### config.mk
export PLATFORM = asap7
export DESIGN_NAME = footswitch_sequencer
export DESIGN_NICKNAME = d
export VERILOG_FILES = /design/src/rtl/main_config.sv /design/src/rtl/button_debouncer.sv /design/src/rtl/footswitch_sequencer.sv
export SDC_FILE = /design/constraint.sdc
export NUM_CORES = 1
export LEC_CHECK = 0
export BUFFER_PORTS_ARGS = -buffer_cell BUFx2_ASAP7_75t_R
export CORE_MARGIN = 1.5
export CORE_UTILIZATION = 40
export CORNER = TC
export CTS_CLUSTER_DIAMETER = 8
export DETAILED_ROUTE_END_ITERATION = 8
export REMOVE_ABC_BUFFERS = 1
export SYNTH_ARGS = -nofsm -noshare
export SYNTH_HDL_FRONTEND = slang
export SYNTH_SLANG_ARGS = --single-unit
### constraint.sdc
# times in ps, capacitances in fF
create_clock -name clk_i -period 900 [get_ports clk_i]
set_input_delay 135 -clock clk_i [delete_from_list [all_inputs] [get_ports clk_i]]
set_output_delay 135 -clock clk_i [all_outputs]
set_load 2 [all_outputs]
### src/rtl/main_config.sv
// -----------------------------------------------------------------------------
// main_config
// Shared definitions for the footswitch sequencer:
//   - fsm_state_t  : crossfade FSM states (IDLE -> FADE_OUT -> SWAP -> FADE_IN)
//   - BTN_LEFT / BTN_SIDE / BTN_RIGHT : bit positions within button_i
//   - NUM_BUTTONS  : number of raw footswitch inputs
// -----------------------------------------------------------------------------
package main_config;

    typedef enum logic [1:0] {
        ST_IDLE     = 2'd0,
        ST_FADE_OUT = 2'd1,
        ST_SWAP     = 2'd2,
        ST_FADE_IN  = 2'd3
    } fsm_state_t;

    localparam int BTN_LEFT    = 0;
    localparam int BTN_SIDE    = 1;
    localparam int BTN_RIGHT   = 2;
    localparam int NUM_BUTTONS = 3;

endpackage

### src/rtl/button_debouncer.sv
// -----------------------------------------------------------------------------
// button_debouncer
// One footswitch bit: 2-flop synchroniser followed by an optional
// sample-tick-based debouncer.
//
// Build option: FOOTSWITCH_DEBOUNCE_EN
//   defined   : the output changes only after the synchronised input has
//               differed from it on DEBOUNCE_SAMPLES consecutive sample ticks.
//   undefined : the output is the synchroniser output; no counter exists.
//
// Ports:
//   clk          in  clock
//   srst         in  synchronous active-high reset
//   sample_tick  in  one-clock strobe per audio sample
//   button       in  raw (asynchronous) footswitch level
//   debounced    out cleaned level
// -----------------------------------------------------------------------------
module button_debouncer #(
    parameter int DEBOUNCE_SAMPLES = 480
) (
    input  logic clk,
    input  logic srst,
    input  logic sample_tick,
    input  logic button,
    output logic debounced
);

    logic sync1_reg;
    logic sync2_reg;

    always_ff @(posedge clk) begin
        if (srst) begin
            sync1_reg <= 1'b0;
            sync2_reg <= 1'b0;
        end else begin
            sync1_reg <= button;
            sync2_reg <= sync1_reg;
        end
    end

`ifdef FOOTSWITCH_DEBOUNCE_EN
    // Counter only needs to reach DEBOUNCE_SAMPLES-1: the final mismatching
    // tick commits the new level instead of incrementing.
    localparam int CNT_W = (DEBOUNCE_SAMPLES > 1) ? $clog2(DEBOUNCE_SAMPLES) : 1;
    localparam logic [CNT_W-1:0] CNT_LAST = CNT_W'(DEBOUNCE_SAMPLES - 1);

    logic [CNT_W-1:0] count_reg;
    logic             stable_reg;

    always_ff @(posedge clk) begin
        if (srst) begin
            count_reg  <= '0;
            stable_reg <= 1'b0;
        end else if (sample_tick) begin
            if (sync2_reg != stable_reg) begin
                if (count_reg == CNT_LAST) begin
                    stable_reg <= sync2_reg;
                    count_reg  <= '0;
                end else begin
                    count_reg <= count_reg + CNT_W'(1);
                end
            end else begin
                // Any tick that agrees with the stable level restarts the run.
                count_reg <= '0;
            end
        end
    end

    assign debounced = stable_reg;
`else
    logic unused_tick;
    assign unused_tick = sample_tick ^ (DEBOUNCE_SAMPLES == 0);
    assign debounced   = sync2_reg;
`endif

endmodule

### src/rtl/footswitch_sequencer.sv
// -----------------------------------------------------------------------------
// footswitch_sequencer
// Footswitch-driven effect group switcher with a click-free gain crossfade.
// Left/right presses (rising edges) are collected as pending toggles; the
// audio is faded to silence, the enables are swapped while silent, then the
// audio is faded back to unity.
//
// Build option: FOOTSWITCH_DEBOUNCE_EN (see button_debouncer).
//
// Ports:
//   clk_i          in  clock
//   srst_i         in  synchronous active-high reset
//   sample_tick_i  in  one-clock strobe per audio sample
//   button_i[2:0]  in  raw footswitches: [0] left, [1] side level, [2] right
//   data_i         in  signed audio sample, valid with sample_tick_i
//   data_o         out faded sample, updated one clock after each tick
//   left_en_o      out left effect group enable
//   right_en_o     out right effect group enable
//   side_toggle_o  out debounced side switch level
//   busy_o         out high while a fade/swap sequence is in progress
// -----------------------------------------------------------------------------
module footswitch_sequencer
    import main_config::*;
#(
    parameter int DATA_WIDTH       = 16,
    parameter int FADE_LOG2        = 6,
    parameter int DEBOUNCE_SAMPLES = 480
) (
    input  logic                   clk_i,
    input  logic                   srst_i,
    input  logic                   sample_tick_i,
    input  logic [NUM_BUTTONS-1:0] button_i,
    input  logic [DATA_WIDTH-1:0]  data_i,
    output logic [DATA_WIDTH-1:0]  data_o,
    output logic                   left_en_o,
    output logic                   right_en_o,
    output logic                   side_toggle_o,
    output logic                   busy_o
);

    localparam int GAIN_W = FADE_LOG2 + 1;
    localparam logic [GAIN_W-1:0] GAIN_UNITY = {1'b1, {FADE_LOG2{1'b0}}};
    // data (signed) times gain (non-negative, one extra sign bit) fits exactly.
    localparam int PROD_W = DATA_WIDTH + GAIN_W + 1;

    // ------------------------------------------------------------------
    // Button conditioning
    // ------------------------------------------------------------------
    logic [NUM_BUTTONS-1:0] debounced;

    for (genvar gi = 0; gi < NUM_BUTTONS; gi++) begin : g_btn
        button_debouncer #(
            .DEBOUNCE_SAMPLES (DEBOUNCE_SAMPLES)
        ) u_debouncer (
            .clk         (clk_i),
            .srst        (srst_i),
            .sample_tick (sample_tick_i),
            .button      (button_i[gi]),
            .debounced   (debounced[gi])
        );
    end

    logic deb_prev_l_reg;
    logic deb_prev_r_reg;
    logic req_l;
    logic req_r;

    // Only presses (rising edges) request a toggle; releases are ignored.
    assign req_l = debounced[BTN_LEFT]  & ~deb_prev_l_reg;
    assign req_r = debounced[BTN_RIGHT] & ~deb_prev_r_reg;

    always_ff @(posedge clk_i) begin
        if (srst_i) begin
            deb_prev_l_reg <= 1'b0;
            deb_prev_r_reg <= 1'b0;
        end else begin
            deb_prev_l_reg <= debounced[BTN_LEFT];
            deb_prev_r_reg <= debounced[BTN_RIGHT];
        end
    end

    assign side_toggle_o = debounced[BTN_SIDE];

    // ------------------------------------------------------------------
    // Crossfade FSM
    // ------------------------------------------------------------------
    fsm_state_t        state_reg;
    fsm_state_t        state_next;
    logic [GAIN_W-1:0] gain_reg;
    logic              pending_l_reg;
    logic              pending_r_reg;
    logic              left_en_reg;
    logic              right_en_reg;
    logic              swap_en;
    logic              gain_dec;
    logic              gain_inc;

    always_ff @(posedge clk_i) begin
        if (srst_i) begin
            state_reg <= ST_IDLE;
        end else begin
            state_reg <= state_next;
        end
    end

    always_comb begin
        state_next = state_reg;
        case (state_reg)
            ST_IDLE: begin
                if (pending_l_reg || pending_r_reg) begin
                    state_next = ST_FADE_OUT;
                end
            end
            ST_FADE_OUT: begin
                if (gain_reg == '0) begin
                    state_next = ST_SWAP;
                end
            end
            ST_SWAP: begin
                state_next = ST_FADE_IN;
            end
            ST_FADE_IN: begin
                if (gain_reg == GAIN_UNITY) begin
                    state_next = ST_IDLE;
                end
            end
            default: begin
                state_next = ST_IDLE;
            end
        endcase
    end

    always_comb begin
        busy_o   = (state_reg != ST_IDLE);
        swap_en  = (state_reg == ST_SWAP);
        gain_dec = (state_reg == ST_FADE_OUT) && sample_tick_i && (gain_reg != '0);
        gain_inc = (state_reg == ST_FADE_IN) && sample_tick_i && (gain_reg != GAIN_UNITY);
    end

    always_ff @(posedge clk_i) begin
        if (srst_i) begin
            gain_reg <= GAIN_UNITY;
        end else if (state_reg == ST_IDLE) begin
            gain_reg <= GAIN_UNITY;
        end else if (gain_dec) begin
            gain_reg <= gain_reg - GAIN_W'(1);
        end else if (gain_inc) begin
            gain_reg <= gain_reg + GAIN_W'(1);
        end
    end

    // Pending bits accumulate by XOR so a double press cancels. A press
    // landing exactly on the SWAP clock is kept for the next cycle.
    always_ff @(posedge clk_i) begin
        if (srst_i) begin
            pending_l_reg <= 1'b0;
            pending_r_reg <= 1'b0;
            left_en_reg   <= 1'b0;
            right_en_reg  <= 1'b0;
        end else if (swap_en) begin
            left_en_reg   <= left_en_reg  ^ pending_l_reg;
            right_en_reg  <= right_en_reg ^ pending_r_reg;
            pending_l_reg <= req_l;
            pending_r_reg <= req_r;
        end else begin
            pending_l_reg <= pending_l_reg ^ req_l;
            pending_r_reg <= pending_r_reg ^ req_r;
        end
    end

    assign left_en_o  = left_en_reg;
    assign right_en_o = right_en_reg;

    // ------------------------------------------------------------------
    // Gain stage
    // ------------------------------------------------------------------
    logic signed [PROD_W-1:0] data_ext;
    logic signed [PROD_W-1:0] gain_ext;
    logic signed [PROD_W-1:0] product;
    logic signed [PROD_W-1:0] scaled;
    logic [DATA_WIDTH-1:0]    data_reg;
    logic                     unused_scaled_hi;

    assign data_ext = PROD_W'($signed(data_i));
    assign gain_ext = PROD_W'({1'b0, gain_reg});
    assign product  = data_ext * gain_ext;
    // Arithmetic shift keeps the sign; at unity the shift undoes the multiply.
    assign scaled   = product >>> FADE_LOG2;
    assign unused_scaled_hi = ^scaled[PROD_W-1:DATA_WIDTH];

    always_ff @(posedge clk_i) begin
        if (srst_i) begin
            data_reg <= '0;
        end else if (sample_tick_i) begin
            data_reg <= scaled[DATA_WIDTH-1:0];
        end
    end

    assign data_o = data_reg;

endmodule

==> results.cfg, run 1 <==
[outcome]
status = finished, final reports clean

[cts]
cts_max_level = 2
clockBufferDepth = 2
clkTransAtPathRegs_ps = 22
cts_root_buf = BUFx4
cts_made_buffers = 5
tritoncts = built
post-cts-setup-buffers = 0
cts_sinks = 37
cts_repair_resize_count = 0
clk_latency_ps = 55
cts_hold_buffers = 0

[floorplanning]
die-area_um2 = 294
io_pins = 42
rows = 51
start_util_pct = 41.3
die_y_um = 17.1
die_w_um = 17.1
core_um2 = 194

[timing]
fin_crit_sh_pct = 87.3
fin_setup_tns_ps = 0
relSlewSlack_pct = 31.7
min_period_ps = 786
slew_violations = 0
setup_viol = 0
tightestPinTransition_ps = 218
skew_ps = 3.19
final-hold-violation-count = 0
grt_setup_unrepaired = false
fmax_mhz = 1270

[setup_path]
worstReg2RegEnd = data_o[15]$_SDFFE_PP0P_
crit_start = gain_reg[3]$_SDFFE_PP0P_
crit_chain = INVx1, AND2x2, FAx1, INVx1, FAx1, XNOR2x2, FAx1, NAND2x1, AO221x1, AND2x2, INVx1, FAx1, MAJx2, MAJx2, OA211x2, OA211x2, MAJx2, MAJx2, MAJx2, XNOR2x1, AOI21x1
crit_buf_inv = 3
cpMostUsedCell = MAJx2
rrSetupSlack_ps = 114
cp.arrival_ps = 828
slowest_delay_ps = 79
crit_path_end_kind = flop
reg2reg_depth = 21
crit_fanout = 17
critPathTopFamily = adder cells
cp-start-kind = flop
cp.depth = 21
critical_path_class = reg2reg
worstPathRequired_ps = 942
reg2reg_from = gain_reg[3]$_SDFFE_PP0P_
slowest_stage = FAx1

[global_routing]
grt_max_degree = 29
grt_pass1_vias = 5179
grt_overflow = 0
grt.total_usage_pct = 6.31
grt_pass1_wl_um = 2560

[logic_synthesis]
ys_ff_latch = 37
synthesis.area_um2 = 80.1
synthCells = 708
yosys_warnings = 1
yosysSeqAreaShare_pct = 13.5
ys_types = 36
synth.avg_cell_area_um2 = 0.113

[final_layout]
syn2layout_area_growth_pct = 5.32
drive_gt1_share_pct = 41.8
layout_commonest_cell = INVx1
fin_nets = 824
stdcell_area_um2 = 84.3
final_cell_mix = INVx1, AND2x2, FAx1
largest_reg_flops = 16
diodes = 0
fill_cells = 997

[detailed_routing]
m2Wirelength_um = 630
via_count = 5287
dr_wl_m4_um = 99
final_antenna_net_count = 0
dr_wl_m3_um = 753
vias_per_cell = 6.39
dr.pass1.iters = 4
avgRoutedWirePerCell_um = 1.82
wl_um = 1510
drc = 0
drtIter0Drc = 142

[place]
io_buffer_count = 41
post-dp-hpwl_um = 1260
gp_congestion = 0.548
dpl_cell_area_um2 = 83.6

[flow_run]
drv_cap = 0

[power_and_ir_drop]
peakVddDrop_v = 0.000910
leakage_nw = 79.8
power.density_nw_per_um2 = 1400

[hold_path]
min_path_cells = 1
min_from = g_btn[0].u_debouncer.sync1_reg$_SDFF_PP0_
hold_class = reg2reg
min_to = g_btn[0].u_debouncer.debounced$_SDFF_PP0_
==> routing by layer <==
layer | share of wire, % | global-route usage, % | vias to the layer above
M7 | 0 | 0 | -
M6 | 0 | 0 | 0
M5 | 1.7 | 1.08 | 0
M4 | 6.6 | 0.693 | 22
M3 | 50 | 12.7 | 250
M2 | 42 | 15.9 | 2990
M1 | - | - | 2025
==> worst max-delay path by stage <==
stage,endpoint,slack [ps]
6_report,data_o[15]$_SDFFE_PP0P_,114
5_1_grt,data_o[15]$_SDFFE_PP0P_,81
4_1_cts,data_o[15]$_SDFFE_PP0P_,114
3_5_place_dp,data_o[15]$_SDFFE_PP0P_,66
3_3_place_gp,data_o[15]$_SDFFE_PP0P_,80
2_1_floorplan,data_o[15]$_SDFFE_PP0P_,109
==> metrics by stage <==
step | worst slack (ps) | std cells | hold slack [ps] | util (%) | total power, mW
floorplan | 109 | 669 | 47.7 | - | 0.0823
global placement | 79.7 | 820 | 49.9 | 43.1 | 0.0917
detailed placement | 66.1 | 820 | 49.7 | 43.1 | 0.0922
CTS | 114 | 827 | 49.4 | 43.4 | 0.119
global route | 80.8 | 827 | 50.4 | 43.4 | 0.122
finish | 114 | 827 | 48.5 | 43.4 | 0.118
==> power by group <==
group / total, mW / internal (mW) / switching, mW / leakage (nW)
combinational: 0.0374 / 0.0166 / 0.0207 / 70.7
sequential: 0.0527 / 0.0510 / 0.00170 / 8.28
clock: 0.0282 / 0.0132 / 0.0150 / 0.801
total: 0.118 / 0.0808 / 0.0374 / 79.8
==> area by class of cell <==
cell class	instances	area, um2	area share, %
inverter	165	7.30	8.66
clock buffer	7	0.700	0.830
multi-input combinational	467	58.9	69.8
sequential	37	10.8	12.8
timing repair buffer	49	3.69	4.37
tap	102	2.97	3.53
==> synthesized netlist by cell type <==
library cell | count | area share, %
BUFx2 | 29 | 2.6
XNOR2x2 | 43 | 8.6
AND4x1 | 8 | 1.0
AND2x4 | 1 | 0.18
BUFx3 | 7 | 0.76
OR3x1 | 18 | 2.0
AOI22x1 | 3 | 0.55
OA211x2 | 29 | 4.2
AOI211x1 | 3 | 0.66
AND5x1 | 3 | 0.44
OA31x2 | 1 | 0.27
MAJx2 | 18 | 3.0
FAx1 | 77 | 20
NAND2x1 | 35 | 3.8
BUFx6f | 1 | 0.18
OR4x1 | 8 | 1.0
AO21x1 | 11 | 1.2
INVx2 | 3 | 0.22
OA21x2 | 12 | 1.5
AO221x1 | 3 | 0.55
AND2x2 | 101 | 11
OAI21x1 | 3 | 0.44
AO211x2 | 7 | 2.0
DFFHQNx1 | 37 | 13
OA22x2 | 1 | 0.18
OR5x1 | 1 | 0.15
BUFx4f | 2 | 0.29
XNOR2x1 | 6 | 1.3
AO32x1 | 1 | 0.15
XOR2x2 | 15 | 3.0
AND3x1 | 25 | 2.7
AOI21x1 | 4 | 0.58
INVx1 | 161 | 8.8
INVx4 | 1 | 0.11
NOR2x1 | 15 | 1.6
OR2x2 | 15 | 1.6
==> cells by family (layout without fill, tap and decap cells) <==
kind of cell    after synthesis  count (layout)  synth area share (%)
compound gates               78              78                  12.4
simple gates                230             230                  25.6
buf+inv                     204             221                  13.0
flops                        37              37                  13.5
xor+xnor                     64              64                  12.9
fa+ha+maj                    95              95                  22.6
No activity file was read; power rests on OpenSTA's default activity.
==> run 2: changes to the inputs <==
--- a/config.mk
+++ b/config.mk
@@ -5,12 +5,14 @@
 export SDC_FILE = /design/constraint.sdc
 export NUM_CORES = 1
 export LEC_CHECK = 0
-export BUFFER_PORTS_ARGS = -buffer_cell BUFx2_ASAP7_75t_R
+export BUFFER_PORTS_ARGS = -buffer_cell BUFx4_ASAP7_75t_R
+export CAP_MARGIN = 10
 export CORE_MARGIN = 1.5
 export CORE_UTILIZATION = 40
 export CORNER = TC
 export CTS_CLUSTER_DIAMETER = 8
 export DETAILED_ROUTE_END_ITERATION = 8
+export GPL_ROUTABILITY_DRIVEN = 0
 export REMOVE_ABC_BUFFERS = 1
 export SYNTH_ARGS = -nofsm -noshare
 export SYNTH_HDL_FRONTEND = slang
==> run 2 against run 1 <==
Against the previous run:
- design area rose by 1.8%
- critical path depth unchanged
- routed wire length down 1.5%
- worst hold slack got worse by 0.26 ps
- maximum frequency rose by 0.94%
- combinational power is 5% higher
- via count rose by 0.96%
- worst setup slack improved by 7.3 ps
- total power rose by 7.1%
- sequential power about the same
- register-to-register slack better by 7 ps
- clock power grew 23%
==> results.cfg, run 2 (synthesis gave the netlist of run 1 again) <==
[outcome]
status = finished, final reports clean

[floorplanning]
die_y_um = 17.1
die_w_um = 17.1
rows = 51
start_util_pct = 41.3
die-area_um2 = 294
io_pins = 42
core_um2 = 194

[cts]
cts_repair_resize_count = 0
cts_max_level = 2
clk_latency_ps = 57
cts_sinks = 37
cts_made_buffers = 5
cts_hold_buffers = 0
tritoncts = built
clkTransAtPathRegs_ps = 23
cts_root_buf = BUFx4
post-cts-setup-buffers = 0
clockBufferDepth = 2

[power_and_ir_drop]
switching_share_pct = 30.2
intPower_uw = 88.3
power_frac_seq_pct = 41.6
combPwrFrac_pct = 31.0
pwr-share-clk_pct = 27.4
leakage_nw = 82.8
p_sw_uw = 38.3
peakVddDrop_v = 0.000664
power.density_nw_per_um2 = 1480

[timing]
setup_viol = 0
tightestPinTransition_ps = 215
min_period_ps = 778
final-hold-violation-count = 0
relSlewSlack_pct = 32.8
fin_crit_sh_pct = 86.5
fin_setup_tns_ps = 0
fmax_mhz = 1280
slew_violations = 0
grt_setup_unrepaired = false
timing.hold.ws_ps = 48.3
skew_ps = 3.50

[flow_run]
drv_cap = 0

[detailed_routing]
wl_um = 1490
dr_wl_m3_um = 731
avgRoutedWirePerCell_um = 1.79
final_antenna_net_count = 0
dr_wl_m4_um = 105
drtIter0Drc = 124
m2Wirelength_um = 622
drc = 0
vias_per_cell = 6.44
via_count = 5338
dr.pass1.iters = 4

[final_layout]
layout_commonest_cell = INVx1
final_cell_mix = INVx1, AND2x2, FAx1
fill_cells = 1030
instances_no_fill = 829
largest_reg_flops = 16
diodes = 0
regArea_um2 = 10.8
fin_nets = 825
drive_gt1_share_pct = 42.0
multi_input_area_um2 = 58.9
syn2layout_area_growth_pct = 7.23

[setup_path]
cp-start-kind = flop
crit_path_end_kind = flop
cp-endpoint = data_o[15]$_SDFFE_PP0P_
crit_start = gain_reg[3]$_SDFFE_PP0P_
reg2reg_depth = 21
crit_fanout = 17
worstPathRequired_ps = 945
worstReg2RegEnd = data_o[15]$_SDFFE_PP0P_
rrSetupSlack_ps = 122
reg2reg_from = gain_reg[3]$_SDFFE_PP0P_
critical_path_class = reg2reg
cp.arrival_ps = 823

[global_routing]
grt_pass1_vias = 5219
grt_max_degree = 29
grt_overflow = 0
grt.total_usage_pct = 6.31
grt_pass1_wl_um = 2550

[place]
io_buffer_count = 41
post-dp-hpwl_um = 1240
place_inst = 821

[hold_path]
hold_class = reg2reg
min_from = g_btn[0].u_debouncer.sync1_reg$_SDFF_PP0_
[run 2: changes by cell type in the layout (fill, tap and decap cells not counted)]
cell    previous run  this run
BUFx3              8         9
BUFx4              5        46
BUFx10             0         1
BUFx4f             1         2
BUFx2             42         0
[run 2: power by group through the flow]
stage               sequential, mW  combinational [mW]  clock, mW
global placement            0.0546              0.0391          0
floorplan                   0.0544              0.0280          0
CTS                         0.0527              0.0396     0.0352
global route                0.0528              0.0415     0.0366
detailed placement          0.0546              0.0395          0
finish                      0.0527              0.0392     0.0347
[run 2: how the worst min path moves through the flow]
stage	to	slack [ps]	depth (start not counted)
floorplan	g_btn[0].u_debouncer.debounced$_SDFF_PP0_	48	1
global placement	g_btn[1].u_debouncer.debounced$_SDFF_PP0_	50	1
detailed placement	g_btn[1].u_debouncer.debounced$_SDFF_PP0_	50	1
CTS	g_btn[0].u_debouncer.debounced$_SDFF_PP0_	49	1
global route	g_btn[0].u_debouncer.debounced$_SDFF_PP0_	51	1
finish	g_btn[0].u_debouncer.debounced$_SDFF_PP0_	48	1
[run 2: final cells by class]
class	count	area share, %
inverters	165	8.51
well taps	102	3.46
multi-input cells	467	68.6
clock buffers	8	1.10
repair buffers	50	5.79
flip-flops and latches	37	12.6
[run 2: worst max-delay path: stages (launching register included)]
cell and delay (ps):
DFFHQNx1 58, INVx1 48, AND2x2 46, FAx1 23, INVx1 20, FAx1 68, XNOR2x2 42, FAx1 78
NAND2x1 15, AO221x1 35, AND2x2 23, INVx1 12, FAx1 27, MAJx2 41, MAJx2 31, OA211x2 37
OA211x2 34, MAJx2 31, MAJx2 30, MAJx2 30, XNOR2x1 21, AOI21x1 12
[run 2: per-stage QoR]
stage | worst slack [ps] | area, um2 | util [%] | total power [mW]
floorplan | 109 | 77.0 | - | 0.0823
global placement | 81.6 | 84.9 | 43.7 | 0.0937
detailed placement | 70.8 | 84.9 | 43.7 | 0.0941
CTS | 115 | 85.8 | 44.2 | 0.127
global route | 86.3 | 85.8 | 44.2 | 0.131
finish | 122 | 85.8 | 44.2 | 0.127
[run 2: per-layer routing]
metal / vias to the layer above / part of all wire (%) / global-route usage, %
M1: 2029 / - / -
M2: 3034 / 42 / 16.0
M5: 0 / 1.8 / 1.20
M4: 30 / 7.1 / 0.784
M3: 245 / 49 / 12.6
M6: 0 / 0 / 0
M7: - / 0 / 0
==> run 3: changes to the inputs <==
--- a/config.mk
+++ b/config.mk
@@ -8,7 +8,7 @@
 export BUFFER_PORTS_ARGS = -buffer_cell BUFx4_ASAP7_75t_R
 export CAP_MARGIN = 10
 export CORE_MARGIN = 1.5
-export CORE_UTILIZATION = 40
+export CORE_UTILIZATION = 45
 export CORNER = TC
 export CTS_CLUSTER_DIAMETER = 8
 export DETAILED_ROUTE_END_ITERATION = 8
==> run 3 against run 2 <==
Against the previous run:
- via count up 0.30%
- cell count down 0.84%
- core utilization up 5.5 points
- non-clock buffer count down 1
- critical path type unchanged
- largest power group unchanged
- highest routed layer unchanged
==> results.cfg, run 3 (synthesis gave the netlist of run 1 again) <==
[timing]
final-hold-violation-count = 0
min_period_ps = 784
tightestPinTransition_ps = 214
grt_setup_unrepaired = false
fmax_mhz = 1280
setup_viol = 0
slew_violations = 0
worst_slack_ps = 116
fin_setup_tns_ps = 0
fin_crit_sh_pct = 87.1
skew_ps = 3.53
relSlewSlack_pct = 33.2

[cts]
cts_made_buffers = 5
cts_max_level = 2
clk_latency_ps = 55
cts_hold_buffers = 0
cts_sinks = 37
clockBufferDepth = 2
cts_repair_resize_count = 0
clkTransAtPathRegs_ps = 23
post-cts-setup-buffers = 0
cts_root_buf = BUFx4
tritoncts = built

[power_and_ir_drop]
power_frac_seq_pct = 41.6
power.density_nw_per_um2 = 1480
leakage_nw = 82.8
switching_share_pct = 30.2
intPower_uw = 88.3
peakVddDrop_v = 0.000536
pwr-share-clk_pct = 27.5
p_sw_uw = 38.2
combPwrFrac_pct = 30.9

[hold_path]
hold_class = reg2reg

[final_layout]
stdcell_area_um2 = 85.6
layout_commonest_cell = INVx1
instances_no_fill = 822
final_cell_mix = INVx1, AND2x2, FAx1
diodes = 0
fin_nets = 824
largest_reg_flops = 16
syn2layout_area_growth_pct = 6.97
fin_util_pct = 49.7
fill_cells = 928
drive_gt1_share_pct = 41.9

[place]
post-dp-hpwl_um = 1230
place_inst = 814
place_ws_ps = 70.3
io_buffer_count = 41
dpl_cell_area_um2 = 84.7

[flow_run]
drv_cap = 0

[setup_path]
crit_fanout = 16
slowest_stage = FAx1
worstPathRequired_ps = 942
critical_path_class = reg2reg
crit_path_end_kind = flop
slowest_delay_ps = 116
crit_chain = INVx1, BUFx3, AND2x2, FAx1, INVx1, FAx1, INVx1, FAx1, INVx1, FAx1, XNOR2x1, OR4x1, OA211x2, OA211x2, MAJx2, MAJx2, MAJx2, XNOR2x1, AOI21x1
cp-start-kind = flop
cp.arrival_ps = 826

[floorplanning]
die-area_um2 = 267
die_y_um = 16.3
die_w_um = 16.3
io_pins = 42
rows = 48
start_util_pct = 46.5
core_um2 = 172

[outcome]
status = finished, final reports clean

[detailed_routing]
dr.pass1.iters = 4
avgRoutedWirePerCell_um = 1.79
wl_um = 1470
vias_per_cell = 6.51
final_antenna_net_count = 0
drc = 0
via_count = 5354
drtIter0Drc = 125

[global_routing]
grt_overflow = 0
grt_pass1_wl_um = 2470
grt.total_usage_pct = 6.87
grt_pass1_vias = 5118
grt_max_degree = 29
## run 3: changes by cell type in the layout (fill, tap and decap cells not counted)
cell	previous run	this run
BUFx3	9	7
BUFx6f	0	1
## run 3: stage by stage
stage / hold slack [ps] / power [mW]
2_1_floorplan: 47.7 / 0.0823
3_3_place_gp: 49.8 / 0.0936
3_5_place_dp: 50.2 / 0.0940
4_1_cts: 48.2 / 0.127
5_1_grt: 50.7 / 0.130
6_report: 46.9 / 0.127
## run 3: path summary, 6_finish.rpt
kind / startpoint / to / slack, ps / depth (start not counted)
worst max-delay path: gain_reg[4]$_SDFFE_PP0P_ / data_o[15]$_SDFFE_PP0P_ / 116 / 19
worst min-delay path: g_btn[0].u_debouncer.sync1_reg$_SDFF_PP0_ / g_btn[0].u_debouncer.debounced$_SDFF_PP0_ / 47 / 1
worst max register to register: gain_reg[4]$_SDFFE_PP0P_ / data_o[15]$_SDFFE_PP0P_ / 116 / 19
worst min register to register: g_btn[0].u_debouncer.sync1_reg$_SDFF_PP0_ / g_btn[0].u_debouncer.debounced$_SDFF_PP0_ / 47 / 1
## run 3: worst max-delay path, delay by kind of cell (launching register included)
| kind | cells | cell delay (ps) |
|---|---|---|
| AO/OA/AOI/OAI | 3 | 87 |
| XOR/XNOR | 2 | 76 |
| adder cells (fa/ha/maj) | 7 | 331 |
| buffers and inverters | 5 | 113 |
| flip-flops | 1 | 82 |
| AND/OR/NAND/NOR | 2 | 73 |
## run 3: layout make-up
class                      count  area (um2)  area share, %
multi-input combinational    467        58.9           68.7
sequential                    37        10.8           12.6
inverter                     165        7.30           8.53
timing repair buffer          49        4.94           5.77
tap                           96        2.80           3.27
clock buffer                   8       0.948           1.11
## run 3: per-layer routing
layer	wire (um)	share of wire (%)	vias up	global-route usage (%)
M7	0	0	-	0
M3	701	48	249	13.2
M1	-	-	2027	-
M5	36	2.5	0	1.39
M4	108	7.4	24	1.27
M6	0	0	0	0
M2	621	42	3054	17.5
## run 3: power by group through the flow
stage	clock [mW]	combinational (mW)	sequential (mW)
floorplan	0	0.0280	0.0544
global placement	0	0.0391	0.0546
detailed placement	0	0.0394	0.0546
CTS	0.0352	0.0395	0.0527
global route	0.0363	0.0413	0.0528
finish	0.0348	0.0391	0.0526
